## src/rtl/write_back_controller_pkg.sv

```systemverilog
// Shared constants for the write-back controller: FSM states and mux select codes.
package write_back_controller_pkg;

  typedef enum logic [0:0] {
    ST_IDLE      = 1'b0,
    ST_LOAD_WAIT = 1'b1
  } wb_state_e;

  localparam logic ALU_SELECT   = 1'b0;
  localparam logic CACHE_SELECT = 1'b1;

endpackage

```

## src/rtl/write_back_controller_stall_counter.sv

```systemverilog
// Saturating counter of cycles during which the pipeline is stalled.
module stall_counter #(
  parameter int unsigned WIDTH = 32
) (
  input  logic             CLK,
  input  logic             RST_N,
  input  logic             inc_i,
  output logic [WIDTH-1:0] count_o
);

  logic [WIDTH-1:0] count_q;

  // Count up on each stalled cycle, holding at all-ones.
  always_ff @(posedge CLK or negedge RST_N) begin
    if (!RST_N) begin
      count_q <= '0;
    end else if (inc_i && (count_q != '1)) begin
      count_q <= count_q + WIDTH'(1);
    end
  end

  assign count_o = count_q;

endmodule

```

## src/rtl/write_back_controller.sv

```systemverilog
// Write-back stage controller: register-file strobe, mux select and load stall/timeout.
module write_back_controller
  import write_back_controller_pkg::*;
#(
  parameter int unsigned REG_ADDR_WIDTH = 5,
  parameter int unsigned TIMEOUT_CYCLES = 256,
  parameter int unsigned COUNTER_WIDTH  = 32,
  parameter logic        HIGH           = 1'b1
) (
  input  logic                      CLK,
  input  logic                      RST_N,
  input  logic                      VALID_IN,
  input  logic                      REG_WRITE_IN,
  input  logic                      MEM_READ_IN,
  input  logic [REG_ADDR_WIDTH-1:0] RD_ADDR_IN,
  input  logic                      DATA_CACHE_READY,
  output logic                      WRITE_BACK_MUX_SELECT_OUT,
  output logic                      REG_WRITE_ENABLE_OUT,
  output logic [REG_ADDR_WIDTH-1:0] RD_ADDR_OUT,
  output logic                      STALL_OUT,
  output logic                      LOAD_TIMEOUT_OUT,
  output logic [COUNTER_WIDTH-1:0]  STALL_CYCLE_COUNT_OUT
);

  localparam int unsigned WAIT_W = $clog2(TIMEOUT_CYCLES + 1);

  wb_state_e                 state_q, state_d;
  logic [REG_ADDR_WIDTH-1:0] rd_q, rd_d;
  logic                      reg_write_q, reg_write_d;
  logic [WAIT_W-1:0]         wait_q, wait_d;
  logic                      timeout_q, timeout_d;

  logic                      valid, reg_write, mem_read, ready;
  logic                      we_c, sel_c, stall_c;
  logic [REG_ADDR_WIDTH-1:0] rd_c;

  assign valid     = (VALID_IN == HIGH);
  assign reg_write = (REG_WRITE_IN == HIGH);
  assign mem_read  = (MEM_READ_IN == HIGH);
  assign ready     = (DATA_CACHE_READY == HIGH);

  // State and latched-load registers.
  always_ff @(posedge CLK or negedge RST_N) begin
    if (!RST_N) begin
      state_q     <= ST_IDLE;
      rd_q        <= '0;
      reg_write_q <= 1'b0;
      wait_q      <= '0;
      timeout_q   <= 1'b0;
    end else begin
      state_q     <= state_d;
      rd_q        <= rd_d;
      reg_write_q <= reg_write_d;
      wait_q      <= wait_d;
      timeout_q   <= timeout_d;
    end
  end

  // Next-state and same-cycle write/stall decode; outputs forced low while in reset.
  always_comb begin
    state_d     = state_q;
    rd_d        = rd_q;
    reg_write_d = reg_write_q;
    wait_d      = wait_q;
    timeout_d   = timeout_q;
    we_c        = 1'b0;
    sel_c       = ALU_SELECT;
    stall_c     = 1'b0;
    rd_c        = '0;

    case (state_q)
      ST_IDLE: begin
        if (valid) begin
          rd_c = RD_ADDR_IN;
          if (mem_read) begin
            sel_c = CACHE_SELECT;
            if (ready) begin
              we_c = reg_write && (RD_ADDR_IN != '0);
            end else begin
              stall_c     = 1'b1;
              rd_d        = RD_ADDR_IN;
              reg_write_d = reg_write;
              wait_d      = '0;
              state_d     = ST_LOAD_WAIT;
            end
          end else begin
            we_c = reg_write && (RD_ADDR_IN != '0);
          end
        end
      end
      ST_LOAD_WAIT: begin
        sel_c = CACHE_SELECT;
        rd_c  = rd_q;
        if (ready) begin
          we_c    = reg_write_q && (rd_q != '0);
          state_d = ST_IDLE;
        end else begin
          // The last permitted empty wait cycle still stalls; the load is dropped after it.
          stall_c = 1'b1;
          wait_d  = wait_q + WAIT_W'(1);
          if (wait_q == WAIT_W'(TIMEOUT_CYCLES - 1)) begin
            timeout_d = 1'b1;
            state_d   = ST_IDLE;
          end
        end
      end
      default: state_d = ST_IDLE;
    endcase

    if (!RST_N) begin
      we_c    = 1'b0;
      sel_c   = ALU_SELECT;
      stall_c = 1'b0;
      rd_c    = '0;
    end
  end

  stall_counter #(
    .WIDTH (COUNTER_WIDTH)
  ) u_stall_counter (
    .CLK     (CLK),
    .RST_N   (RST_N),
    .inc_i   (stall_c),
    .count_o (STALL_CYCLE_COUNT_OUT)
  );

  assign WRITE_BACK_MUX_SELECT_OUT = sel_c;
  assign REG_WRITE_ENABLE_OUT      = we_c ? HIGH : ~HIGH;
  assign RD_ADDR_OUT               = rd_c;
  assign STALL_OUT                 = stall_c ? HIGH : ~HIGH;
  assign LOAD_TIMEOUT_OUT          = timeout_q ? HIGH : ~HIGH;

endmodule

```

## config.mk

```make
export PLATFORM = asap7
export DESIGN_NAME = write_back_controller
export DESIGN_NICKNAME = d
export VERILOG_FILES = /design/src/rtl/write_back_controller_pkg.sv /design/src/rtl/write_back_controller_stall_counter.sv /design/src/rtl/write_back_controller.sv
export SDC_FILE = /design/constraint.sdc
export NUM_CORES = 1
export LEC_CHECK = 0
export ABC_AREA = 1
export BUFFER_PORTS_ARGS = -buffer_cell BUFx4_ASAP7_75t_R
export CAP_MARGIN = 20
export CORE_ASPECT_RATIO = 0.5
export CORE_MARGIN = 1.2
export CORE_UTILIZATION = 50
export CORNER = BC
export DETAILED_ROUTE_END_ITERATION = 10
export GPL_ROUTABILITY_DRIVEN = 1
export GPL_TIMING_DRIVEN = 0
export PLACE_DENSITY = 0.72
export SYNTH_ARGS = -nofsm -noshare
export SYNTH_HDL_FRONTEND = slang
export SYNTH_HIERARCHICAL = 1
export SYNTH_MINIMUM_KEEP_SIZE = 0
export SYNTH_SLANG_ARGS = --single-unit
export TNS_END_PERCENT = 5
```

## constraint.sdc

```tcl
# times in ps, capacitances in fF
create_clock -name CLK -period 350 [get_ports CLK]
set_clock_uncertainty 5 [all_clocks]
set_input_delay 17.5 -clock CLK [delete_from_list [all_inputs] [get_ports CLK]]
set_output_delay 17.5 -clock CLK [all_outputs]
set_load 2 [all_outputs]
```

==> metrics.sh, run 1 <==
WORSTPATHCELLLIST='AND2x2, NOR2x1, AND2x2, BUFx6f, INVx1, NOR2x1, NAND2x1, NOR2x1, NAND2x2, XOR2x2'
FINALWIRELENGTH_MM=1.02
FP.DIEW_UM=17.2
POST-PLACE-CELLS=560
VIASPERCELL=6.19
COUNT_OF_FINAL_MAX_SLEW_CHECK_FAILURES=0
N_FILL_CELL=602
TRITONCTS_CLOCK_TREE='built'
REPORTED_LEAKAGE_POWER_uW=0.0381
GRT_START_MAX_NET_PINS=31
DRC_VIOLATIONS_LEFT=0
FF2FF_SETUP_SLACK_PS=65
CLK_LATENCY_PS=44
LAYOUT_AREA_GROWTH_OVER_SYNTHESIS_PCT=19.6
REPORT.FINAL.HOLD_VIOL_COUNT=0
LAYOUT.CELLS.MOST_COMMON='NOR2x1_ASAP7_75t_R'
CORE_UM2=103
SYNTHDISTINCTLIBCELLS=31
CRITICAL_PATH_REQUIRED_PS=377
FINAL.MIN_CLOCK_PERIOD_PS=285
GRT_PASS1_VIAS=3454
RSZ_0062_RAISED_AFTER_GLOBAL_ROUTING='no'
CLOCK-ROOT-BUFFER='BUFx4_ASAP7_75t_R'
NUM_VIAS=3623
CRITICAL_PATH_START_END_CLASSIFICATION='register to register'
CTS_INSERTED_BUFFERS=5
DRT-PASS1-ITER-COUNT=2
STATUS='completed'
TIMING.SETUP.TNS_PS=0
POSTSYNTHAREAPERCELL_UM2=0.134
CRITPATHMOSTFREQUENTCELL='NOR2x1_ASAP7_75t_R'
CLOCK_SINK_COUNT=49
GP_CONGESTION=0.535
POST_ROUTE_CELLS_DRIVE_ABOVE_1_SHARE_PCT=33.0
GRT_REMAINING_OVERFLOW=0
MIN_PATH_TYPE='input port to register'
LAYOUT.CELLS.MOST_COMMON_LIST='70 x NOR2x1_ASAP7_75t_R, 61 x NAND2x1_ASAP7_75t_R, 57 x INVx1_ASAP7_75t_R'
ROUTEDWLPERCELL_UM=1.74
YS_SEQ_ELEMENTS=49
INITIALDRTVIOLATIONCOUNT=76
ROWS=26
DESIGN.FINAL.NETS=543
YS_ASYNC_SR_FRACTION_PCT=100
NUMBER_OF_DIODES_ADDED_FOR_ANTENNA_FIXING=0
CAP_VIOL_MAX_COUNT=0
PLACE.PORT_BUFFERS=51
RELSLEWSLACK_PCT=72.2
NETLIST_AREA_UM2=54.8
ANT_NETS=0
CRIT_FANOUT=8
SYNTH_SEQ_AREA_SHARE_PCT=33.9
PREDOMINANT_POST_SYNTHESIS_FLOP_CELL='DFFASRHQNx1_ASAP7_75t_R'
GLOBAL_ROUTE_WIRE_LENGTH_BEFORE_REPAIR_MM=1.69
LAYOUT.CELLS.NON_FILLER=585
INITIAL_CORE_UTIL_PCT=53.0
MULTI_INPUT_AREA_UM2=32.3
IOPINCOUNT=52
CTS-ROOT-TO-SINK-BUFFERS=2
H-TREE-DEPTH=2
REGAREA_UM2=18.6
SYNTH.YOSYS.WARNINGS=33
MIN_PERIOD_OVER_PERIOD_PCT=81.4
NUMBER_OF_INSTANCES_IN_THE_SYNTHESIZED_NETLIST=410
FINALCOREUTILIZATION_PCT=63.4
IR_WORST_VDD_uV=2680
CRITICAL_PATH.SLOWEST_CELL='DFFASRHQNx1_ASAP7_75t_R'
MAX_SLEW.WORST_PIN.SLEW_PS=88.9
CRITPATHMAXSTAGEDELAY_PS=62
OVERALL_GLOBAL_ROUTING_USAGE_PCT=7.67
PLACE_HPWL_UM=788
FLOORPLAN.DIE_AREA_UM2=169
DIEHEIGHT_UM=9.80
CTS.REPORTEDPATHS.CLKPINSLEW_PS=21
START_KIND='register'
UPPER_CLOCK_FREQUENCY_LIMIT_GHz=3.51
SETUP.WORST_PATH.END_CLASS='register'
CTS_SETUP_BUFFERS=0
NUMBER_OF_ENDPOINTS_FAILING_SETUP_AT_THE_FINAL_STAGE=0
TIMING.CRITICAL_PATH.ARRIVAL_PS=312
CELLPOWERDENSITY_nW_PER_UM2=9210
-- through the flow --
step	cell area, µm²	hold slack (ps)	total power [µW]	worst slack (ps)
after floorplan	56.9	-4.40	425	86.2
after global placement	63.6	32.4	491	57.2
after detailed placement	63.6	32.1	493	57.1
after CTS	65.6	6.27	609	67.6
after global routing	65.6	6.31	627	54.6
final	65.6	7.95	604	65.2
-- where the power goes --
group | internal [µW] | switching (µW)
Clock | 43.6 | 69.6
Combinational | 117 | 133
Sequential | 194 | 47.4
Total | 355 | 250
-- final cells by class --
class	count	area share [%]
plain buffers	5	1.65
clock buffers	7	1.00
clock inverters	1	0.133
inverters	62	4.27
multi-input cells	292	49.2
flip-flops and latches	49	28.3
well taps	52	2.31
tie cells	49	3.27
repair buffers	68	9.83
-- timing repair --
| action | in CTS | in global routing |
|---|---|---|
| hold endpoints to repair | 56 | 0 |
| resized for setup | 0 | 0 |
| hold buffers | 17 | 0 |
| setup endpoints to repair | 0 | 0 |
-- synthesized netlist by cell type, types with 2 or more instances --
master,number,area share (%)
AND2x2_ASAP7_75t_R,15,2.4
AND2x4_ASAP7_75t_R,2,0.53
AND3x1_ASAP7_75t_R,2,0.32
AND4x1_ASAP7_75t_R,3,0.56
AO21x1_ASAP7_75t_R,9,1.4
AO21x2_ASAP7_75t_R,3,0.56
AO22x1_ASAP7_75t_R,5,1.2
AOI21x1_ASAP7_75t_R,12,2.6
BUFx12f_ASAP7_75t_R,3,1.4
BUFx6f_ASAP7_75t_R,2,0.53
DFFASRHQNx1_ASAP7_75t_R,49,34
INVx1_ASAP7_75t_R,57,4.5
INVx2_ASAP7_75t_R,4,0.43
NAND2x1_ASAP7_75t_R,61,9.7
NAND2x2_ASAP7_75t_R,24,6.4
NAND3x1_ASAP7_75t_R,7,2.0
NOR2x1_ASAP7_75t_R,70,11
NOR2x2_ASAP7_75t_R,14,3.7
NOR3x1_ASAP7_75t_R,8,2.3
OA21x2_ASAP7_75t_R,5,0.93
OAI21x1_ASAP7_75t_R,21,4.5
OR4x1_ASAP7_75t_R,2,0.37
TIEHIx1_ASAP7_75t_R,2,0.16
XOR2x2_ASAP7_75t_R,23,6.7
-- layer usage --
layer,vias up,part of all wire (%),wire length (µm),track usage [%]
M6,0,0,0,0
M3,144,47,474,14.5
M2,1997,45,453,18.9
M4,34,5.9,60,2.11
M5,0,2.6,26,1.70
M7,-,0,0,0
M1,1448,-,-,-
-- worst paths after layout --
kind                                  startpoint                     endpoint  cells past startpoint
worst max-delay path                     state_q  u_stall_counter/count_o[17]                     10
worst min-delay path            DATA_CACHE_READY                    wait_q[1]                      4
max in group asynchronous                  RST_N   u_stall_counter/count_o[5]                      5
worst max register to register           state_q  u_stall_counter/count_o[17]                     10
min in group asynchronous                  RST_N  u_stall_counter/count_o[31]                      4
worst min register to register         timeout_q                    timeout_q                      1
-- state kept, by name, indices dropped and copies added (netlist names) --
name                     flops
reg_write_q                  1
u_stall_counter/count_o     32
state_q                      1
rd_q                         5
wait_q                       9
timeout_q                    1
-- logic make-up (layout without fill, tap and decap cells) --
| family | after synthesis | in the layout | share of synthesized area (%) |
|---|---|---|---|
| buf+inv | 67 | 143 | 7.07 |
| simple gates | 213 | 213 | 40.7 |
| flops | 49 | 49 | 33.9 |
| xor+xnor | 24 | 24 | 7.02 |
| other cells | 2 | 49 | 0.160 |
| compound gates | 55 | 55 | 11.1 |
-- critical path: cells and delay by family (launching register included) --
kind | cells | cell delay, ps
xor+xnor | 1 | 24
flops | 1 | 62
simple gates | 7 | 138
buf+inv | 2 | 37
Power figures use the tool's default switching activity.
==> run 2, diff against run 1 <==
PLACE_DENSITY = 0.75   (was 0.72)
clock period = 250 ps   (was 350 ps; I/O delays follow)
==> metrics.sh, run 2 (synthesis results as in run 1) <==
STATUS='completed'
REPORTED_LEAKAGE_POWER_uW=0.0383
CRITPATHMOSTFREQUENTCELL='NAND2x2_ASAP7_75t_R'
CORE_UM2=103
DRT-PASS1-ITER-COUNT=3
DIEHEIGHT_UM=9.80
TRITONCTS_CLOCK_TREE='built'
FINALWIRELENGTH_UM=996
WORST-R2R-CELL-COUNT=8
CTS.REPORTEDPATHS.CLKPINSLEW_PS=20
DRC_VIOLATIONS_LEFT=0
MULTI_INPUT_AREA_UM2=32.3
N_FILL_CELL=581
CRITICAL_PATH.SLOWEST_CELL='DFFASRHQNx1_ASAP7_75t_R'
REPORT.FINAL.HOLD_VIOL_COUNT=0
NETSWITCHINGFRACTION_PCT=40.2
PLACE_HPWL_UM=789
GLOBAL_ROUTE_WIRE_LENGTH_BEFORE_REPAIR_MM=1.65
CAP_VIOL_MAX_COUNT=0
GRT_PASS1_VIAS=3525
IR_WORST_VDD_uV=3790
DESIGN.FINAL.NETS=542
POWER.NET_SWITCHING_uW=343
H-TREE-DEPTH=2
ROUTEDWLPERCELL_UM=1.71
NUMBER_OF_DIODES_ADDED_FOR_ANTENNA_FIXING=0
CTS_INSERTED_BUFFERS=5
LAYOUT.CELLS.MOST_COMMON_LIST='70 x NOR2x1_ASAP7_75t_R, 60 x NAND2x1_ASAP7_75t_R, 56 x INVx1_ASAP7_75t_R, 56 x BUFx4_ASAP7_75t_R'
STDCELL_AREA_UM2=65.6
MIN_PATH_TYPE='input port to register'
CLOCK_SINK_COUNT=49
FINALCOREUTILIZATION_PCT=63.4
CTS-ROOT-TO-SINK-BUFFERS=2
PLACE.PORT_BUFFERS=51
ANT_NETS=0
HOLD_END='wait_q[1]'
LAYOUT.CELLS.MOST_COMMON='NOR2x1_ASAP7_75t_R'
CLK_LATENCY_PS=43
INITIALDRTVIOLATIONCOUNT=63
POST_DETAILED_PLACEMENT_CELL_AREA_UM2=63.7
FLIP_FLOP_COUNT_OF_THE_LARGEST_REGISTER_ALL_COPIES_AND_WORDS_ADDED=32
CRITICAL_PATH_START_END_CLASSIFICATION='register to register'
GRT_START_MAX_NET_PINS=50
POST_ROUTE_CELLS_DRIVE_ABOVE_1_SHARE_PCT=33.0
HOLD_PATH_STARTPOINT='DATA_CACHE_READY'
CRIT_FANOUT=10
RELSLEWSLACK_PCT=47.4
CRITPATHMAXSTAGEDELAY_PS=59
POWER.SHARE.CLOCK_PCT=19.5
COUNT_OF_FINAL_MAX_SLEW_CHECK_FAILURES=0
CLOCK-ROOT-BUFFER='BUFx4_ASAP7_75t_R'
GP_CONGESTION=0.540
PWR-SHARE-COMB_PCT=40.9
CRITICAL_PATH_REQUIRED_PS=276
FLOORPLAN.DIE_AREA_UM2=169
TIMING.CRITICAL_PATH.ARRIVAL_PS=268
ROWS=26
FF2FF_SETUP_SLACK_PS=8
GRT_REMAINING_OVERFLOW=0
LAYOUT_AREA_GROWTH_OVER_SYNTHESIS_PCT=19.7
NUMBER_OF_ENDPOINTS_FAILING_SETUP_AT_THE_FINAL_STAGE=0
RSZ_0062_RAISED_AFTER_GLOBAL_ROUTING='no'
IOPINCOUNT=52
OVERALL_GLOBAL_ROUTING_USAGE_PCT=7.44
SETUP.WORST_PATH.END_CLASS='register'
UPPER_CLOCK_FREQUENCY_LIMIT_GHz=4.12
HOLD_PATH_DEPTH=4
R2R_END='u_stall_counter/count_o[16]'
FINAL.MIN_CLOCK_PERIOD_PS=242
P_SEQ_SHARE_PCT=39.6
REGAREA_UM2=18.6
VIASPERCELL=6.26
INITIAL_CORE_UTIL_PCT=53.0
MAX_SLEW.WORST_PIN.SLEW_PS=168
FP.DIEW_UM=17.2
START_KIND='register'
WORSTPATHCELLLIST='NOR2x2, NAND2x2, NOR2x2, AND2x4, NAND2x2, BUFx12f, NAND2x2, XOR2x2'
NUM_VIAS=3646
R2R-START='u_stall_counter/count_o[0]'
CELLPOWERDENSITY_nW_PER_UM2=13000
INTERNAL_uW=511
REPORT.POWER.TOTAL_uW=855
MIN_PERIOD_OVER_PERIOD_PCT=97.0
run 2: cell count changes in the layout (fill, tap and decap cells not counted), sizes merged:
cell and change:
BUF -2, INV -1
run 2: worst max-delay path, delay by kind of cell (launching register included):
| family | cells | cell delay, ps |
|---|---|---|
| AND/OR/NAND/NOR | 6 | 114 |
| flip-flops | 1 | 59 |
| XOR/XNOR | 1 | 23 |
| buffers and inverters | 1 | 20 |
run 2: area by class of cell:
class / count / share of cell area (%)
multi-input cells: 292 / 49.3
flip-flops and latches: 49 / 28.3
repair buffers: 67 / 9.74
inverters: 62 / 4.29
tie cells: 49 / 3.27
well taps: 52 / 2.31
plain buffers: 5 / 1.64
clock buffers: 6 / 1.13
run 2: stage by stage:
| stage | hold WS [ps] | TNS [ps] | setup WS (ps) | instances |
|---|---|---|---|---|
| 5_1_grt | 2.37 | 0 | 1.93 | 582 |
| 6_report | 3.54 | 0 | 7.58 | 582 |
| 3_3_place_gp | 28.5 | -44.4 | -18.1 | 560 |
| 4_1_cts | 3.14 | 0 | 11.4 | 582 |
| 2_1_floorplan | -9.40 | 0 | 2.62 | 457 |
| 3_5_place_dp | 28.6 | -41.0 | -16.6 | 560 |
run 2: how the worst max path moves through the flow:
stage                                    start                     endpoint  depth (start not counted)
global placement                         RST_N  u_stall_counter/count_o[17]                         11
floorplan                              state_q  u_stall_counter/count_o[13]                         10
CTS                 u_stall_counter/count_o[0]  u_stall_counter/count_o[16]                          8
finish              u_stall_counter/count_o[0]  u_stall_counter/count_o[16]                          8
global route        u_stall_counter/count_o[0]  u_stall_counter/count_o[16]                          8
detailed placement                       RST_N  u_stall_counter/count_o[17]                         11
run 2: what timing repair did:
item,4_1_cts,5_1_grt
hold buffers,15,0
resized for setup,0,0
endpoints found under the setup margin,2,0
hold endpoints to repair,58,0
setup buffers,1,0
run 2: per-layer routing:
metal  vias up  part of all wire (%)  routed length [µm]  track usage, %
M4          34                   6.8                  68            2.06
M7           -                     0                   0               0
M5           0                   3.1                  31            1.78
M3         160                    48                 482            15.1
M6           0                     0                   0               0
M1        1444                     -                   -               -
M2        2008                    42                 415            17.1
run 2: power by group through the flow:
stage                     Sequential, µW  Clock, µW  Combinational (µW)
after floorplan                      340          0                 256
after global placement               346          0                 342
after detailed placement             346          0                 344
after CTS                            339        169                 352
after global routing                 342        178                 367
final                                338        167                 350
==> run 3, diff against run 2 <==
ABC_AREA = 0   (was 1)
MAX_ROUTING_LAYER = M5   (was default)
PLACE_DENSITY = 0.76   (was 0.75)
==> metrics.sh, run 3 <==
STATUS='completed'
WORST_SLACK_PS=3.53
VIASPERCELL=7.02
NUMBER_OF_ENDPOINTS_FAILING_SETUP_AT_THE_FINAL_STAGE=0
TIMING.CRITICAL_PATH.ARRIVAL_PS=273
WORSTPATHCELLLIST='BUFx6f, BUFx12f, NAND2x2, AND3x4, INVx4, OR3x1, OR4x1, OR4x1, AOI21x1'
YS_ASYNC_SR_FRACTION_PCT=100
FF2FF_SETUP_SLACK_PS=4
RELSLEWSLACK_PCT=47.6
CRIT_FAMILY='simple AND/OR/NAND/NOR gates'
CRITPATHCAPTURE='u_stall_counter/count_o[26]'
GLOBAL_ROUTE_WIRE_LENGTH_BEFORE_REPAIR_MM=1.40
R2R-START='state_q'
MULTI_INPUT_AREA_UM2=19.3
CLOCK-ROOT-BUFFER='BUFx4_ASAP7_75t_R'
NUMBER_OF_DIODES_ADDED_FOR_ANTENNA_FIXING=0
CRITICAL_PATH_REQUIRED_PS=276
FLIP_FLOP_COUNT_OF_THE_LARGEST_REGISTER_ALL_COPIES_AND_WORDS_ADDED=32
P_SEQ_SHARE_PCT=44.3
IOPINCOUNT=52
N_FILL_CELL=419
PWR-SHARE-COMB_PCT=33.8
WORSTSETUPSTARTPOINT='state_q'
SYNTHDISTINCTLIBCELLS=27
MAX_SLEW.WORST_PIN.SLEW_PS=168
ROUTEDWLPERCELL_UM=1.86
PLACE_WORST_SETUP_SLACK_PS=-14.5
FINALWIRELENGTH_UM=863
YS_SEQ_ELEMENTS=49
CLOCK_SINK_COUNT=49
POSTSYNTHAREAPERCELL_UM2=0.140
CRITICAL_PATH_DEPTH=9
ANT_NETS=0
POWER.NET_SWITCHING_uW=273
CRITPATHMOSTFREQUENTCELL='OR4x1_ASAP7_75t_R'
DRC_VIOLATIONS_LEFT=0
FIN_HOLD_WS_PS=5.28
POST_ROUTE_CELLS_DRIVE_ABOVE_1_SHARE_PCT=32.8
YOSYS-TOP-CELLS-COUNT='49 x DFFASRHQNx1_ASAP7_75t_R, 43 x INVx1_ASAP7_75t_R, 27 x OR4x1_ASAP7_75t_R, 24 x NOR2x1_ASAP7_75t_R, 19 x OR3x1_ASAP7_75t_R'
ROUTED.TOP_LAYER='M5'
TRITONCTS_CLOCK_TREE='built'
CRITPATHMAXSTAGEDELAY_PS=48
RSZ_0062_RAISED_AFTER_GLOBAL_ROUTING='yes'
ROWS=23
PREDOMINANT_POST_SYNTHESIS_FLOP_CELL='DFFASRHQNx1_ASAP7_75t_R'
DRT-PASS1-ITER-COUNT=4
CRITICAL_PATH.SLOWEST_CELL='DFFASRHQNx1_ASAP7_75t_R'
ROUTED-WL-M4_UM=77
NUMBER_OF_INSTANCES_IN_THE_SYNTHESIZED_NETLIST=291
NETSWITCHINGFRACTION_PCT=35.1
YOSYSMOSTFREQUENTCELL='DFFASRHQNx1_ASAP7_75t_R'
INITIAL_CORE_UTIL_PCT=51.8
YS_TOP_CELLS_BY_AREA='DFFASRHQNx1_ASAP7_75t_R 46%, OR4x1_ASAP7_75t_R 6.8%, XNOR2x2_ASAP7_75t_R 5.5%, NOR2x1_ASAP7_75t_R 5.1%, INVx1_ASAP7_75t_R 4.6%'
SETUP.WORST_PATH.END_CLASS='register'
FP.DIEW_UM=15.2
M3_LENGTH_UM=427
IR_WORST_VDD_uV=5320
REPORTED_LEAKAGE_POWER_uW=0.0292
GRT_START_MAX_NET_PINS=50
SYNTH_AREA_LEADER_CELL='DFFASRHQNx1_ASAP7_75t_R'
SYNTH_SEQ_AREA_SHARE_PCT=45.5
FINALCOREUTILIZATION_PCT=66.5
TIMING.SETUP.TNS_PS=0
PLACE_HPWL_UM=627
OVERALL_GLOBAL_ROUTING_USAGE_PCT=10.5
LAYOUT.CELLS.MOST_COMMON_LIST='54 x BUFx4_ASAP7_75t_R, 49 x DFFASRHQNx1_ASAP7_75t_R, 49 x TIEHIx1_ASAP7_75t_R'
INTERNAL_uW=505
INITIALDRTVIOLATIONCOUNT=125
CTS_INSERTED_BUFFERS=5
GRT_REMAINING_OVERFLOW=0
H-TREE-DEPTH=2
GRT_PASS1_VIAS=3031
SYNTH.YOSYS.WARNINGS=33
CLK_LATENCY_PS=44
CRIT_FANOUT=10
CTS.REPORTEDPATHS.CLKPINSLEW_PS=21
UPPER_CLOCK_FREQUENCY_LIMIT_GHz=4.06
NUM_VIAS=3256
CORE_UM2=78.8
PLACE.PORT_BUFFERS=49
CRITICAL_PATH.N_BUFFERS_INVERTERS=3
CAP_VIOL_MAX_COUNT=0
SYNTH_TOP_AREA_SHARE_PCT=45.5
COUNT_OF_FINAL_MAX_SLEW_CHECK_FAILURES=0
LAYOUT_AREA_GROWTH_OVER_SYNTHESIS_PCT=28.4
NETLIST_AREA_UM2=40.8
CRITICAL_PATH_START_END_CLASSIFICATION='register to register'
DIEHEIGHT_UM=8.79
GP_CONGESTION=0.639
LAYOUT.CELLS.MOST_COMMON='BUFx4_ASAP7_75t_R'
MIN_PERIOD_OVER_PERIOD_PCT=98.6
POWER.SHARE.CLOCK_PCT=21.9
CELLPOWERDENSITY_nW_PER_UM2=14800
R2R_END='u_stall_counter/count_o[26]'
CTS-ROOT-TO-SINK-BUFFERS=2
MIN_PATH_TYPE='input port to register'
DESIGN.FINAL.NETS=428
START_KIND='register'
DRT-M2-WL_UM=315
REGAREA_UM2=18.6
FLOORPLAN.DIE_AREA_UM2=133
WORST-R2R-CELL-COUNT=9
REPORT.FINAL.HOLD_VIOL_COUNT=0
FINAL.MIN_CLOCK_PERIOD_PS=246
run 3: power groups by stage:
stage	sequential, µW	combinational [µW]	clock (µW)
after floorplan	343	180	0
after global placement	348	252	0
after detailed placement	351	255	0
after CTS	344	263	172
after global routing	348	275	180
final	345	263	170
run 3: worst min-delay path by stage:
stage / start / end / slack [ps] / cells after the start
finish: RD_ADDR_IN[1] / rd_q[1] / 5 / 4
global route: REG_WRITE_IN / reg_write_q / 3 / 4
CTS: REG_WRITE_IN / reg_write_q / 4 / 4
detailed placement: RST_N / wait_q[0] / 29 / 1
global placement: RST_N / wait_q[0] / 28 / 1
floorplan: RST_N / rd_q[0] / -9 / 0
run 3: worst register-to-register path: cells and delay by family, from the launching register on:
kind                   cells  stage delay [ps]
buffers and inverters      3               40
AND/OR/NAND/NOR            5              131
flip-flops                 1               48
AO/OA/AOI/OAI              1               10
run 3: per-stage QoR:
stage	total power (µW)	area (µm²)	cells
finish	778	52.4	464
global route	803	52.4	464
CTS	779	52.1	460
detailed placement	606	49.7	433
global placement	600	49.7	433
floorplan	523	43.4	338
run 3: kinds of logic after synthesis:
logic type,count (synthesis),synth area share (%)
other cells,2,0.214
xor+xnor,15,5.93
compound gates,49,12.7
flops,49,45.5
simple gates,119,28.2
buf+inv,57,7.43
run 3: routing by layer:
layer	up-vias	GRT usage (%)
M1	1208	-
M2	1771	17.7
M3	236	16.5
M4	41	2.23
M5	0	2.93
M6	0	-
M7	-	-
run 3: layout make-up:
type,count,area share (%)
Tap cell,46,2.56
Clock inverter,2,0.306
Buffer,12,2.39
Clock buffer,6,1.31
Timing Repair Buffer,74,13.4
Multi-Input combinational cell,183,36.8
Inverter,43,3.67
Sequential cell,49,35.4
Tie cell,49,4.09
run 3: timing repair:
action | CTS | global route
endpoints found under the hold margin | 57 | 0
setup buffers | 4 | 6
pin swaps | 4 | 6
resized for setup | 2 | 0
setup endpoints to repair | 10 | 17
hold buffers | 15 | 0
